`src/rtl/fetch_unit_pkg.sv`:
```
// Shared constants and types for the 16-bit pipeline instruction-fetch stage.
package fetch_unit_pkg;

    localparam int unsigned XLEN    = 16;
    localparam int unsigned OPC_MSB = 15;
    localparam int unsigned OPC_LSB = 12;

    localparam logic [XLEN-1:0] NOP             = 16'h0000;
    localparam logic [3:0]      HALT_OP_DEFAULT = 4'hF;

    // What the fetch stage does on the coming clock edge.
    typedef enum logic [1:0] {
        ActReset,
        ActRedirect,
        ActHold,
        ActAdvance
    } fetch_act_e;

    function automatic logic [3:0] opcode_of(input logic [XLEN-1:0] word);
        return word[OPC_MSB:OPC_LSB];
    endfunction

endpackage

```
`src/rtl/fetch_unit_pc_reg.sv`:
```
// Program counter: synchronous reset, branch load, hold, or word increment (wraps mod 2^16).
module fetch_unit_pc_reg
    import fetch_unit_pkg::*;
#(
    parameter logic [XLEN-1:0] RESET_PC = 16'h0000
) (
    input  logic            i_clk,
    input  logic            i_rst,
    input  logic            i_load,
    input  logic [XLEN-1:0] i_load_pc,
    input  logic            i_hold,
    output logic [XLEN-1:0] o_pc
);

    logic [XLEN-1:0] r_pc;

    always_ff @(posedge i_clk) begin
        if (i_rst) begin
            r_pc <= RESET_PC;
        end else if (i_load) begin
            r_pc <= i_load_pc;
        end else if (!i_hold) begin
            r_pc <= r_pc + XLEN'(1);
        end
    end

    assign o_pc = r_pc;

endmodule

```
`src/rtl/fetch_unit.sv`:
```
// Instruction-fetch stage: drives the PC to synchronous instruction memory and fills
// the IF/ID register, handling stall, branch redirect with squash, and HALT freeze.
module fetch_unit
    import fetch_unit_pkg::*;
#(
    parameter logic [XLEN-1:0] RESET_PC = 16'h0000,
    parameter logic [3:0]      HALT_OP  = HALT_OP_DEFAULT
) (
    input  logic            i_clk,
    input  logic            i_rst,
    input  logic            i_stall,
    input  logic            i_pc_src,
    input  logic [XLEN-1:0] i_branch_addr,
    output logic [XLEN-1:0] o_im_addr,
    output logic            o_im_rd,
    input  logic [XLEN-1:0] i_im_data,
    output logic [XLEN-1:0] o_instr,
    output logic [XLEN-1:0] o_pc_plus1,
    output logic            o_valid,
    output logic            o_halted
);

    fetch_act_e      w_act;
    logic [XLEN-1:0] w_pc;
    logic [XLEN-1:0] w_fetch_word;
    logic            w_halt_hit;
    logic            w_pc_load;
    logic            w_pc_hold;

    logic [XLEN-1:0] r_fetch_pc;
    logic            r_fetch_valid;
    logic [XLEN-1:0] r_skid_data;
    logic            r_skid_valid;
    logic [XLEN-1:0] r_instr;
    logic [XLEN-1:0] r_pc_plus1;
    logic            r_valid;
    logic            r_halted;

    always_comb begin
        w_act = ActAdvance;
        if (i_rst) begin
            w_act = ActReset;
        end else if (i_pc_src) begin
            w_act = ActRedirect;
        end else if (r_halted || i_stall) begin
            w_act = ActHold;
        end
    end

    // While stalled the memory re-reads the held PC, so the word for fetch_pc that
    // arrived on the first stall edge is parked here until the stall releases.
    assign w_fetch_word = r_skid_valid ? r_skid_data : i_im_data;

    assign w_halt_hit = (w_act == ActAdvance) && r_fetch_valid
                        && (opcode_of(w_fetch_word) == HALT_OP);
    assign w_pc_load  = (w_act == ActRedirect);
    assign w_pc_hold  = (w_act == ActHold) || w_halt_hit;

    fetch_unit_pc_reg #(
        .RESET_PC(RESET_PC)
    ) u_pc_reg (
        .i_clk    (i_clk),
        .i_rst    (i_rst),
        .i_load   (w_pc_load),
        .i_load_pc(i_branch_addr),
        .i_hold   (w_pc_hold),
        .o_pc     (w_pc)
    );

    always_ff @(posedge i_clk) begin
        if (i_rst) begin
            r_fetch_pc    <= RESET_PC;
            r_fetch_valid <= 1'b0;
            r_skid_data   <= NOP;
            r_skid_valid  <= 1'b0;
            r_instr       <= NOP;
            r_pc_plus1    <= '0;
            r_valid       <= 1'b0;
            r_halted      <= 1'b0;
        end else begin
            unique case (w_act)
                ActRedirect: begin
                    r_fetch_pc    <= w_pc;
                    r_fetch_valid <= 1'b0;
                    r_skid_valid  <= 1'b0;
                    r_instr       <= NOP;
                    r_pc_plus1    <= '0;
                    r_valid       <= 1'b0;
                    r_halted      <= 1'b0;
                end
                ActHold: begin
                    if (!r_halted && !r_skid_valid) begin
                        r_skid_data  <= i_im_data;
                        r_skid_valid <= 1'b1;
                    end
                end
                ActAdvance: begin
                    r_instr      <= w_fetch_word;
                    r_pc_plus1   <= r_fetch_pc + XLEN'(1);
                    r_valid      <= r_fetch_valid;
                    r_skid_valid <= 1'b0;
                    r_halted     <= w_halt_hit;
                    if (!w_halt_hit) begin
                        r_fetch_pc    <= w_pc;
                        r_fetch_valid <= 1'b1;
                    end
                end
                default: ;
            endcase
        end
    end

    assign o_im_addr  = w_pc;
    assign o_im_rd    = ~i_rst & ~r_halted;
    assign o_instr    = r_instr;
    assign o_pc_plus1 = r_pc_plus1;
    assign o_valid    = r_valid;
    assign o_halted   = r_halted;

endmodule
```
`config.mk`:
```
export PLATFORM = ihp-sg13g2
export DESIGN_NAME = fetch_unit
export DESIGN_NICKNAME = d
export VERILOG_FILES = /design/src/rtl/fetch_unit_pkg.sv /design/src/rtl/fetch_unit_pc_reg.sv /design/src/rtl/fetch_unit.sv
export SDC_FILE = /design/constraint.sdc
export NUM_CORES = 1
export LEC_CHECK = 0
export BUFFER_PORTS_ARGS = -buffer_cell sg13g2_buf_2
export CORE_UTILIZATION = 55
export DETAILED_ROUTE_END_ITERATION = 10
export PLACE_DENSITY = 0.81
export SLEW_MARGIN = 30
export SYNTH_ARGS = -nofsm -noshare
export SYNTH_HDL_FRONTEND = slang
export SYNTH_SLANG_ARGS = --single-unit
```
`constraint.sdc`:
```
create_clock -name i_clk -period 1.35 [get_ports i_clk]
set_input_delay 0.135 -clock i_clk [delete_from_list [all_inputs] [get_ports i_clk]]
set_output_delay 0.135 -clock i_clk [all_outputs]
set_load 0.01 [all_outputs]
```
# After elaboration in Yosys (flattened, before gate mapping)
# Index checks and enable logic that the tools add are counted.
dict set report classes {
  n_bitwise 3
  reduce_logical 13
  addsub 2
  n_mux 16
  eq_ne 7
}
# cell n
set op_table {}
lappend op_table {{one-hot mux 16 bit (2 select lines)} 3}
lappend op_table {{two-way mux 16 bit} 4}
lappend op_table {{adder 16 x 1 -> 16 bit, second input constant} 2}
lappend op_table {{one-hot mux 1 bit (2 select lines)} 4}
lappend op_table {{AND reduction 2 bit} 3}
lappend op_table {{== test 2 bit, second input constant} 2}
lappend op_table {{== test 4 bit, second input constant} 1}
lappend op_table {{two-way mux 2 bit} 2}
lappend op_table {{inequality test 2 x 1 -> 1 bit, second input constant} 2}
lappend op_table {{nonzero test 2 bit} 2}
lappend op_table {{logical AND 1 bit} 3}
lappend op_table {{two-way mux 1 bit} 3}
lappend op_table {{== test 2 x 1 -> 1 bit, second input constant} 1}
lappend op_table {{zero test 1 bit} 2}
lappend op_table {{logical OR 1 bit} 2}
lappend op_table {{inequality test 2 bit, second input constant} 1}
lappend op_table {{NOT 1 bit} 2}
lappend op_table {{OR reduction 2 bit} 1}
lappend op_table {{AND 1 bit} 1}
dict set report word_totals {
  register_bits 84
  out_inout_bits 51
}

# Longest topological paths before layout
# Gate-level depths: netlist of the first run.
dict set report depth {
  depth_word 10
  depth_mapped 9
  ltp_nobuf 5
}

# Hierarchy
# From an unflattened synthesis of the first run, not the netlist that was laid out.
dict set report unflattened {
  hier_cells 456
  hier_area_um2 7889.7
}
# mod area_per_inst_um2 n_inst cells_per_inst
set by_module_without_submodules {}
lappend by_module_without_submodules {fetch_unit 6106.1 1 341}
lappend by_module_without_submodules {fetch_unit_pc_reg 1783.6 1 115}

# Least setup slack after synthesis of the first run
# No wires, ideal clock.
dict set report synth_path {
  path_type {register to register}
  start {reg r_halted, in the netlist o_halted}
  end {reg r_fetch_pc[5]}
  setup_ns 0.126
  setup_slack_ns 0.127
  t_required_ns 1.224
  path_stages_with_launch 10
  n_path_buf 4
  arrival_ns 1.096
  path_cell_list {dfrbpq_1 buf_8 or4_1 buf_4 a221oi_1 a21o_2 buf_8 buf_8 nand2_1 a21oi_1}
}
dict set report synth_via {
  elab_chain_cells 9
}
# element line
set synth_rtl {}
lappend synth_rtl {{start, declared} fetch_unit.sv:37} ;# logic r_halted;
lappend synth_rtl {{start signal, assigned} fetch_unit.sv:102} ;# r_halted <= w_halt_hit;
lappend synth_rtl {{logical OR 1 bit *} fetch_unit.sv:45} ;# end else if (r_halted || i_stall) begin
lappend synth_rtl {{two-way mux 1 bit *} fetch_unit.sv:45}
lappend synth_rtl {{two-way mux 2 bit *} fetch_unit.sv:43} ;# end else if (i_pc_src) begin
lappend synth_rtl {{two-way mux 2 bit *} fetch_unit.sv:41} ;# if (i_rst) begin
lappend synth_rtl {{== test 2 bit} {fetch_unit.sv:54, fetch_unit.sv:81}}
lappend synth_rtl {{logical AND 1 bit} fetch_unit.sv:54} ;# assign w_halt_hit = (w_act == ActAdvance) && r_fetch_valid
lappend synth_rtl {{logical AND 1 bit} fetch_unit.sv:55} ;# && (opcode_of(w_fetch_word) == HALT_OP);
lappend synth_rtl {{inequality test 2 bit (no source line)} -}
lappend synth_rtl {{AND reduction 2 bit (no source line)} -}
lappend synth_rtl {{end signal, assigned} fetch_unit.sv:83} ;# r_fetch_pc <= w_pc;
lappend synth_rtl {{end signal, assigned} fetch_unit.sv:104} ;# r_fetch_pc <= w_pc;
lappend synth_rtl {{end, declared} fetch_unit.sv:30} ;# logic [XLEN-1:0] r_fetch_pc;
# Mark *: on every way between the ends. The rest lies on a longest branch, timed or not.
# A chain may end at the register's enable or synchronous reset.

# Worst setup path after layout of the first run
dict set report layout_path {
  start {reg r_skid_valid}
  end {reg r_fetch_pc[14]}
}
dict set report layout_via {
  elab_chain_cells 5
}
# element line
set layout_rtl {}
lappend layout_rtl {{start, declared} fetch_unit.sv:33} ;# logic r_skid_valid;
lappend layout_rtl {{start signal, assigned} fetch_unit.sv:75} ;# r_skid_valid <= 1'b0;
lappend layout_rtl {{start signal, assigned} fetch_unit.sv:85} ;# r_skid_valid <= 1'b0;
lappend layout_rtl {{start signal, assigned} fetch_unit.sv:94} ;# r_skid_valid <= 1'b1;
lappend layout_rtl {{two-way mux 16 bit} fetch_unit.sv:52} ;# assign w_fetch_word = r_skid_valid ? r_skid_data : i_im_data;
lappend layout_rtl {{== test 4 bit} fetch_unit.sv:55}
lappend layout_rtl {{logical AND 1 bit} fetch_unit.sv:55}
lappend layout_rtl {{inequality test 2 bit (no source line)} -}
lappend layout_rtl {{AND reduction 2 bit (no source line)} -}
# No other way between the ends.

==> summary.md, run 1 <==
| Metric | Value |
|---|---|
| Sequential share of power | 0.639 |
| Maxcap violations | 0 |
| Critical Path, Cell by Cell | buf_2 > nand2b_1 > a221oi_1 > a21o_2 > buf_2 > buf_1 > nand2_1 > a21oi_1 |
| Top Family by Delay on Critical Path | compound AO/OA/AOI/OAI gates |
| H-tree levels | 4 |
| Routed Metal2 length | 8380 um |
| Main synth FF type | dfrbpq_1 |
| Placer congestion estimate | 0.506 |
| Antenna-violating nets left | 0 |
| Area of the mapped netlist | 7910 um2 |
| Initial antenna violation count | 0 |
| Global-route congestion overflow total | 0 |
| Fin. max-slew vios | 0 |
| Iter 0 DRT Violations | 198 |
| WL Metal4 | 382 um |
| Sink Count | 84 |
| Nets@finish | 747 |
| Worst hold path type | primary input to flop |
| Number of global-route vias before repair | 4031 |
| Psw | 0.928 mW |
| Layout cell share with drive strength beyond 1 | 0.171 |
| Global-route wire length before repair | 25200 um |
| Dpl ws | 0.0246 ns |
| Tap Count | 0 |
| Final number of setup-violating endpoints | 0 |
| Drt drc | 0 |
| CP max FO | 7 |
| Final worst slack | 0.0648 ns |
| CP most frequent cell | buf_2 |
| Mapped Cells | 478 |
| Core Box Area | 14000 um2 |
| CTS root buf | buf_4 |
| Crit Path Class | flop to flop |
| Cell-internal power | 4.58 mW |
| Core Rows | 31 |
| Die width | 155 um |
| Largest net degree at the start of global routing | 17 |
| Slew @ Worst Pin | 0.533 ns |
| Fmax | 778 MHz |
| CTS Buf Count | 17 |
| Worst EP arrival | 1.50 ns |
| Die Span Y | 155 um |
| Max-fanout violation count | 1 |
| Routed wire per std cell | 21.5 um |
| Final Critical Period | 1.29 ns |
| Worst-Skew Late Latency | 0.34 ns |
| Ports | 87 |
| Number of synthesized register bits | 84 |
| WL Metal3 | 6760 um |
| Register area share after synthesis | 0.521 |
| Tot GR Track Use | 0.0903 |
| Final Instance Area | 10100 um2 |
| Clk slew on worst S/H paths | 0.04 ns |
| Leak | 300 nW |
| FF-to-FF setup slack | 0.06 ns |
| PortBufs | 86 |
| Vias after detailed routing | 3964 |
| CP peak stage delay | 0.22 ns |
| Pwr per Cell Area | 545 nW/um2 |
| Peak supply drop | 14.9 mV |
| Clock power share | 0.285 |
| Pre-antenna DRT Iters | 4 |
| P&R area growth vs syn | 28.0% |
| Clock Skew | 0.00382 ns |
| Die area | 24000 um2 |
| Worst path bufs/invs | 3 |
| Syn_area_per_cell | 16.5 um2 |
| Failing checks | fanout limit |
| Critical path startpoint category | flop |
| CTS tree | built |
| Post-Place Cell Area | 9330 um2 |
| Unique cell type count in the Yosys netlist | 32 |
| Sw Share | 0.168 |
| Dpl hpwl | 12000 um |
| Ys Warns | 1 |
| Max_slew headroom | 0.787 |
| Maximum clock path buffer count | 2 |
| Slowest cell on the critical path | dfrbpq_2 |
| CP Capture Type | flop |
| Avg Vias per Cell | 5.50 |
| Initial core utilization | 0.564 |
| Commonest non-fill, non-tap cell in the layout | buf_2 |
| DRT Wirelength | 15500 um |
| WP data required | 1.56 ns |
| Final count of hold timing violations | 0 |
| Commonest cells after routing, fill and taps aside | buf_2 (96), nand2_1 (87), tiehi (84), dfrbpq_1 (83), buf_1 (55) |
| Outcome | finished with violations |
| Combinational fraction of design power | 0.077 |
| Diodes inserted | 0 |
| Final Cycle Share | 0.952 |
| TNS Setup | 0 ns |
[per-layer routing]
layer,vias to the layer above,part of all wire,GRT usage
Metal1,2098,-,-
Metal2,1784,0.54,0.231
Metal3,82,0.44,0.140
Metal4,0,0.025,0
Metal5,-,0,0
[path summary, 6_finish.rpt]
| check | start | to | depth (start not counted) |
|---|---|---|---|
| worst max register to register | r_skid_valid | r_fetch_pc[14] | 8 |
| worst max-delay path | r_skid_valid | r_fetch_pc[14] | 8 |
| worst min register to register | r_skid_data[4] | r_skid_data[4] | 2 |
| worst min-delay path | i_branch_addr[0] | u_pc_reg.o_pc[0] | 3 |
[power groups by stage]
stage	clock, mW	combinational, mW	sequential (mW)
floorplan	0	0.238	3.55
global placement	0	0.367	3.55
detailed placement	0	0.379	3.56
CTS	1.60	0.410	3.52
global route	1.69	0.470	3.53
finish	1.57	0.423	3.52
[cells by family (layout without fill, tap and decap cells)]
logic type,after synthesis,after routing,synth area share
multiplexers,15,15,0.0344
XOR/XNOR,14,14,0.0257
flip-flops,84,84,0.521
buffers and inverters,56,216,0.0712
other,1,84,0.000918
AO/OA/AOI/OAI,115,115,0.146
AND/OR/NAND/NOR,193,193,0.201
[synth_stat cells (all sizes together), types with 3 or more instances]
| cell type | n | area share |
|---|---|---|
| nor3 | 9 | 0.013 |
| a221oi | 5 | 0.0092 |
| nor2 | 49 | 0.045 |
| dfrbpq | 84 | 0.52 |
| a22oi | 39 | 0.054 |
| nor4 | 4 | 0.0069 |
| xor2 | 6 | 0.011 |
| nand2 | 87 | 0.080 |
| nand3 | 9 | 0.010 |
| and3 | 3 | 0.0048 |
| mux2 | 15 | 0.034 |
| a21oi | 49 | 0.056 |
| o21ai | 18 | 0.021 |
| and2 | 6 | 0.0069 |
| nand4 | 10 | 0.014 |
| xnor2 | 8 | 0.015 |
| a21o | 4 | 0.0067 |
| inv | 16 | 0.011 |
| buf | 40 | 0.060 |
| nand2b | 11 | 0.013 |
[worst register-to-register path: stages, from the launching register on]
cell	delay (ns)
dfrbpq_2	0.22
buf_2	0.09
nand2b_1	0.10
a221oi_1	0.20
a21o_2	0.22
buf_2	0.11
buf_1	0.09
nand2_1	0.06
a21oi_1	0.07
[through the flow]
stage	hold WS (ns)	power, mW	utilization	cells
6_report	0.0332	5.51	0.722	721
5_1_grt	0.0194	5.69	0.722	721
4_1_cts	0.00209	5.53	0.717	717
3_5_place_dp	0.287	3.93	0.666	672
3_3_place_gp	0.285	3.92	0.666	672
2_1_floorplan	0.241	3.79	-	561
[cell type report]
cell class	instances	area (um2)
tie cells	84	610
flip-flops and latches	84	4120
multi-input cells	337	3230
clock inverters	12	65.3
inverters	16	87.1
repair buffers	171	1620
fillers	668	3890
clock buffers	17	392
[repair_timing]
item / CTS / global route
gates resized for setup: 0 / 9
setup buffers: 0 / 3
setup endpoints to repair: 0 / 27
hold buffers: 16 / 1
endpoints found under the hold margin: 16 / 1
[state kept, by name (all words and copies together) (netlist names)]
| name | count |
|---|---|
| o_instr | 16 |
| o_pc_plus1 | 16 |
| r_fetch_pc | 16 |
| r_skid_data | 16 |
| u_pc_reg.o_pc | 16 |
| o_halted | 1 |
| o_valid | 1 |
| r_fetch_valid | 1 |
| r_skid_valid | 1 |
No activity file was read; power rests on OpenSTA's default activity.
==> run 2: changes to the inputs <==
--- a/config.mk
+++ b/config.mk
@@ -9,6 +9,7 @@
 export CORE_UTILIZATION = 55
 export DETAILED_ROUTE_END_ITERATION = 10
 export PLACE_DENSITY = 0.81
+export SETUP_SLACK_MARGIN = 0.1
 export SLEW_MARGIN = 30
 export SYNTH_ARGS = -nofsm -noshare
 export SYNTH_HDL_FRONTEND = slang
==> run 2 against run 1 <==
The flow still finishes with violations (fanout limit). Wire length up 5.2%. Via count up 2.5%. Combinational power up 10%. Die area unchanged. Sequential share of layout area down 1.6 points. First-iteration DRC count up 1.0%. Design area up 4.1%. Clock power about the same. Register-to-register slack worse by 0.04 ns. Global-route usage about the same.
==> summary.md, run 2 (same netlist as run 1, synthesis figures left out) <==
| Metric | Value |
|---|---|
| Global-route congestion overflow total | 0 (unchanged) |
| Outcome | finished with violations |
| Core Box Area | 14000 um2 (unchanged) |
| CTS root buf | buf_4 |
| CP max FO | 8 (+1) |
| CTS tree | built |
| CTS Buf Count | 17 (unchanged) |
| Die width | 155 um (unchanged) |
| Fmax | 757 MHz (-2.7%) |
| P&R area growth vs syn | 33.2% |
| Multi-input gate area | 3290 um2 (+2.1%) |
| Drt drc | 0 (unchanged) |
| Max_slew headroom | 0.881 (+0.0940) |
| Pwr per Cell Area | 528 nW/um2 (-3.2%) |
| Final Critical Period | 1.32 ns (+0.0351 ns) |
| Ports | 87 (unchanged) |
| Final count of hold timing violations | 0 (unchanged) |
| Layout cell share with drive strength beyond 1 | 0.207 (+0.0362) |
| Crit Path Class | flop to flop |
| Placer congestion estimate | 0.506 (unchanged) |
| Register cell area after layout | 4120 um2 (unchanged) |
| Peak supply drop | 5.68 mV (-62%) |
| Sequential share of power | 0.634 (-0.005) |
| Diodes inserted | 0 (unchanged) |
| Clock power share | 0.282 (-0.003) |
| Critical path startpoint category | flop |
| Cell-internal power | 4.61 mW (+0.64%) |
| Worst-Skew Late Latency | 0.33 ns (about the same) |
| DRT Wirelength | 16300 um (+5.2%) |
| Final Instance Area | 10500 um2 (+4.1%) |
| Iter 0 DRT Violations | 200 (+1.0%) |
| Commonest non-fill, non-tap cell in the layout | buf_2 |
| Core Rows | 31 (unchanged) |
| Vias after detailed routing | 4063 (+2.5%) |
| Maximum clock path buffer count | 2 (unchanged) |
| Finished Layout Cells | 735 (+1.9%) |
| CP Capture Type | flop |
| Number of global-route vias before repair | 4059 (+0.69%) |
| Avg Vias per Cell | 5.53 (+0.55%) |
| Initial core utilization | 0.564 (unchanged) |
| Antenna-violating nets left | 0 (unchanged) |
| Clock Skew | 0.00393 ns (+0.000109 ns) |
| Global-route wire length before repair | 25400 um (+0.65%) |
| H-tree levels | 4 (unchanged) |
| RSZ-0062 raised after global routing | true |
| Max-fanout violation count | 1 (unchanged) |
| Clk slew on worst S/H paths | 0.04 ns (about the same) |
| Tot GR Track Use | 0.0907 (+0.000457) |
| Psw | 0.942 mW (+1.5%) |
| Sink Count | 84 (unchanged) |
| Pre-antenna DRT Iters | 4 (unchanged) |
| Final number of setup-violating endpoints | 0 (unchanged) |
| WP data required | 1.54 ns (-0.02 ns) |
| Slew @ Worst Pin | 0.298 ns (-0.236 ns) |
| Combinational fraction of design power | 0.084 (+0.007) |
| PortBufs | 86 (unchanged) |
| Sw Share | 0.170 (+0.00125) |
| Post-Place Cell Area | 9330 um2 (unchanged) |
| Routed wire per std cell | 22.2 um (+3.2%) |
| Failing checks | fanout limit |
| Die Span Y | 155 um (unchanged) |
| Nets@finish | 761 (+1.9%) |
| Maxcap violations | 0 (unchanged) |
| Die area | 24000 um2 (unchanged) |
| Layout Utilization | 0.752 (+0.0297) |
| FILL cells | 606 (-9.3%) |
| Final Cycle Share | 0.978 (+0.0260) |
| Worst EP arrival | 1.51 ns (about the same) |
| Hold slack | 0.0277 ns (-0.00557 ns) |
| Largest net degree at the start of global routing | 17 (unchanged) |
| Dpl hpwl | 12000 um (unchanged) |
| Tap Count | 0 (unchanged) |
| Fin. max-slew vios | 0 (unchanged) |
| Leak | 290 nW (-3.2%) |
| Initial antenna violation count | 0 (unchanged) |
| Placed insts | 672 (unchanged) |
| Commonest cells after routing, fill and taps aside | buf_2 (97), tiehi (84), dfrbpq_1 (83), nand2_1 (80), buf_1 (54) |
| Worst hold path type | primary input to flop |
run 2: changes by cell type in the layout (fill, tap and decap cells not counted), sizes merged:
cell and change:
buf +14
run 2: per-stage QoR:
| stage | setup TNS [ns] | total power, mW | setup WS, ns |
|---|---|---|---|
| after global routing | -0.291 | 5.74 | -0.0482 |
| after floorplan | 0 | 3.79 | 0.127 |
| after global placement | 0 | 3.92 | 0.124 |
| after CTS | 0 | 5.53 | 0.104 |
| final | 0 | 5.56 | 0.0298 |
| after detailed placement | 0 | 3.93 | 0.0246 |
run 2: what timing repair did:
item / in CTS / in global routing
gates resized for setup: 5 / 45
setup endpoints to repair: 27 / 52
hold buffers: 16 / 1
setup buffers: 4 / 13
pin swaps: 3 / 29
hold endpoints to repair: 16 / 1
run 2: per-layer routing:
metal	vias up	global-route usage	wire, um
Metal5	-	0	10
Metal4	2	0	559
Metal3	115	0.141	6890
Metal2	1814	0.233	8860
Metal1	2132	-	-
run 2: final cells by class:
| class | instances | share of cell area |
|---|---|---|
| timing repair buffer | 185 | 0.187 |
| inverter | 16 | 0.00827 |
| multi-input combinational | 337 | 0.313 |
| sequential | 84 | 0.391 |
| clock buffer | 17 | 0.0372 |
| clock inverter | 12 | 0.00620 |
| tie | 84 | 0.0579 |
run 2: final timing paths:
check                         from                 to  slack [ns]  depth (start not counted)
hold / removal    i_branch_addr[0]   u_pc_reg.o_pc[0]        0.03                          3
hold reg to reg     r_skid_data[4]     r_skid_data[4]        0.30                          2
setup / recovery      r_skid_valid  u_pc_reg.o_pc[14]        0.03                          9
setup reg to reg      r_skid_valid  u_pc_reg.o_pc[14]        0.03                          9
run 2: critical path, stage by stage (launching register included):
cell,delay [ns]
dfrbpq_2,0.22
buf_1,0.08
nand2b_1,0.08
a221oi_1,0.09
buf_1,0.11
a21oi_2,0.14
buf_8,0.12
buf_1,0.07
nand4_1,0.11
a221oi_1,0.14
run 2: power groups by stage:
| stage | clock [mW] | combinational [mW] | sequential [mW] |
|---|---|---|---|
| floorplan | 0 | 0.238 | 3.55 |
| global placement | 0 | 0.367 | 3.55 |
| detailed placement | 0 | 0.379 | 3.56 |
| CTS | 1.60 | 0.413 | 3.52 |
| global route | 1.69 | 0.513 | 3.53 |
| finish | 1.57 | 0.466 | 3.52 |
==> run 3: changes to the inputs <==
--- a/config.mk
+++ b/config.mk
@@ -6,9 +6,11 @@
 export NUM_CORES = 1
 export LEC_CHECK = 0
 export BUFFER_PORTS_ARGS = -buffer_cell sg13g2_buf_2
-export CORE_UTILIZATION = 55
+export CELL_PAD_IN_SITES_DETAIL_PLACEMENT = 0
+export CELL_PAD_IN_SITES_GLOBAL_PLACEMENT = 1
+export CORE_UTILIZATION = 45
 export DETAILED_ROUTE_END_ITERATION = 10
-export PLACE_DENSITY = 0.81
+export PLACE_DENSITY_LB_ADDON = 0.12
 export SETUP_SLACK_MARGIN = 0.1
 export SLEW_MARGIN = 30
 export SYNTH_ARGS = -nofsm -noshare
==> run 3 against run 2 <==
The flow still finishes with violations (fanout limit). Clock skew is 0.00079 ns lower. Wire length is 3.8% lower. Die area is 17% higher. Critical path depth stayed put. Sequential cell count stayed put. Clock power hardly changed. First-iteration DRC count is 18% lower. Final cell count stayed put. Largest power group unchanged.
==> summary.md, run 3 (same netlist as run 1, synthesis figures left out) <==
| Metric | Value |
|---|---|
| Outcome | finished with violations |
| Failing checks | fanout limit |
| Die area | 28100 um2 (+17%) |
| Final Instance Area | 10300 um2 (-2.1%) |
| Worst hold path cell count | 3 (unchanged) |
| Worst Reg-to-Reg Cells | 7 (-2) |
| DRT Wirelength | 15700 um (-3.8%) |
| Clk slew on worst S/H paths | 0.04 ns (about the same) |
| Ports | 87 (unchanged) |
| Fmax | 835 MHz (+10%) |
| Worst EP arrival | 1.40 ns (-0.11 ns) |
| Worst setup endpoint | u_pc_reg.o_pc[8] |
| Final count of hold timing violations | 0 (unchanged) |
| Worst r2r src | r_skid_valid |
| H-tree levels | 4 (unchanged) |
| P&R area growth vs syn | 30.4% |
| Clock Skew | 0.00313 ns (-0.000793 ns) |
| Nets@finish | 761 (unchanged) |
| Peak supply drop | 10.7 mV (+88%) |
| Die Span Y | 168 um (+8.2%) |
| Vias after detailed routing | 3845 (-5.4%) |
| CTS Buf Count | 17 (unchanged) |
| Drt drc | 0 (unchanged) |
| Worst-Skew Late Latency | 0.33 ns (about the same) |
| WP data required | 1.56 ns (+0.02 ns) |
| RSZ-0062 raised after global routing | true |
| Slew @ Worst Pin | 0.241 ns (-0.0563 ns) |
| Iter 0 DRT Violations | 165 (-18%) |
| Final worst slack | 0.153 ns (+0.123 ns) |
| Commonest non-fill, non-tap cell in the layout | buf_2 |
| Final Critical Period | 1.20 ns (-0.123 ns) |
| Max-fanout violation count | 1 (unchanged) |
| Final Cycle Share | 0.887 (-0.0909) |
| Sink Count | 84 (unchanged) |
| Dpl hpwl | 12000 um (-0.18%) |
| Final number of setup-violating endpoints | 0 (unchanged) |
| FF-to-FF setup slack | 0.16 ns (+0.13 ns) |
| Global-route wire length before repair | 25200 um (-0.51%) |
| Worst hold path type | primary input to flop |
| Worst setup path startpoint | i_im_data[14] |
| TNS Setup | 0 ns (unchanged) |
| Layout cell share with drive strength beyond 1 | 0.184 (-0.0231) |
| Maximum clock path buffer count | 2 (unchanged) |
| Max_slew headroom | 0.904 (+0.0224) |
| Fin. max-slew vios | 0 (unchanged) |
| Diodes inserted | 0 (unchanged) |
| Antenna-violating nets left | 0 (unchanged) |
| Maxcap violations | 0 (unchanged) |
| Pre-antenna DRT Iters | 4 (unchanged) |
| CTS tree | built |
| Initial antenna violation count | 0 (unchanged) |
| Leak | 465 nW (+60%) |
| Tap Count | 0 (unchanged) |
| Reg2reg end | u_pc_reg.o_pc[7] |
| Post-Place Cell Area | 9360 um2 (+0.35%) |
| PortBufs | 86 (unchanged) |
| Hold slack | 0.0397 ns (+0.0121 ns) |
| Tot GR Track Use | 0.0774 (-0.0133) |
| Die width | 168 um (+8.2%) |
| Largest net degree at the start of global routing | 17 (unchanged) |
| Routed wire per std cell | 21.3 um (-3.8%) |
| Critical path startpoint category | primary input |
| Commonest cells after routing, fill and taps aside | buf_2 (101), nand2_1 (87), tiehi (84), dfrbpq_1 (82), buf_1 (60) |
| CP Capture Type | flop |
| CTS root buf | buf_4 |
| Initial core utilization | 0.466 (-0.0985) |
| Core Box Area | 17000 um2 (+21%) |
| Avg Vias per Cell | 5.23 (-5.4%) |
| Crit Path Class | primary input to flop |
| Global-route congestion overflow total | 0 (unchanged) |
| Number of global-route vias before repair | 3994 (-1.6%) |
| Core Rows | 34 (+9.7%) |
| Pwr per Cell Area | 539 nW/um2 (+2.1%) |
| Placer congestion estimate | 0.502 (-0.95%) |
| CP max FO | 8 (unchanged) |
| Dpl ws | 0.0602 ns (+0.0356 ns) |
==> run 3: changes by cell type in the layout (fill, tap and decap cells not counted), moves of 4 or more <==
| cell | before | now |
|---|---|---|
| a21oi_1 | 43 | 48 |
| nand2_1 | 80 | 87 |
| buf_2 | 97 | 101 |
| nand2_2 | 7 | 0 |
| buf_8 | 28 | 20 |
| a21oi_2 | 6 | 1 |
| buf_1 | 54 | 60 |
==> run 3: timing repair <==
action / 4_1_cts / 5_1_grt
endpoints found under the hold margin: 17 / 0
pin swaps: 2 / 21
setup endpoints to repair: 25 / 50
hold buffers: 17 / 0
setup buffers: 4 / 13
gates resized for setup: 6 / 11
==> run 3: where the power goes <==
group	internal (mW)	switching [mW]
logic	0.201	0.236
registers	3.47	0.0425
clock network	0.920	0.682
==> run 3: final cells by class <==
class                   instances  area [um2]
multi-input cells             337        3240
clock inverters                12        65.3
repair buffers                185        1800
fillers                       930        6660
clock buffers                  17         392
flip-flops and latches         84        4120
inverters                      16        87.1
tie cells                      84         610
==> run 3: layer usage <==
layer   wire, um  vias up  GRT usage  part of all wire
Metal3      7420       43      0.131              0.47
Metal1         -     2132          -                 -
Metal5         3        -          0           0.00019
Metal4       157        2          0             0.010
Metal2      8110     1668      0.185              0.52
==> run 3: worst max-delay path: stages <==
cell and delay (ns):
dlygate4sd3_1 0.36, buf_2 0.09, nand3b_1 0.09, a221oi_1 0.23
a21o_2 0.19, buf_8 0.09, buf_16 0.07, o21ai_1 0.06
a21oi_1 0.08
==> run 3: worst min path at each step <==
stage                                 start           endpoint  slack, ns
after floorplan                i_im_data[0]     r_skid_data[0]       0.24
after global placement       o_pc_plus1[11]     o_pc_plus1[11]       0.28
after detailed placement     o_pc_plus1[13]     o_pc_plus1[13]       0.28
after CTS                 i_branch_addr[13]  u_pc_reg.o_pc[13]       0.02
after global routing      i_branch_addr[13]  u_pc_reg.o_pc[13]       0.03
final                      i_branch_addr[0]   u_pc_reg.o_pc[0]       0.04
==> run 3: metrics by stage <==
step            util  power, mW  instances
2_1_floorplan      -       3.79        561
3_3_place_gp   0.552       3.93        672
3_5_place_dp   0.552       3.94        672
4_1_cts        0.598       5.58        722
5_1_grt        0.608       5.76        735
6_report       0.608       5.55        735
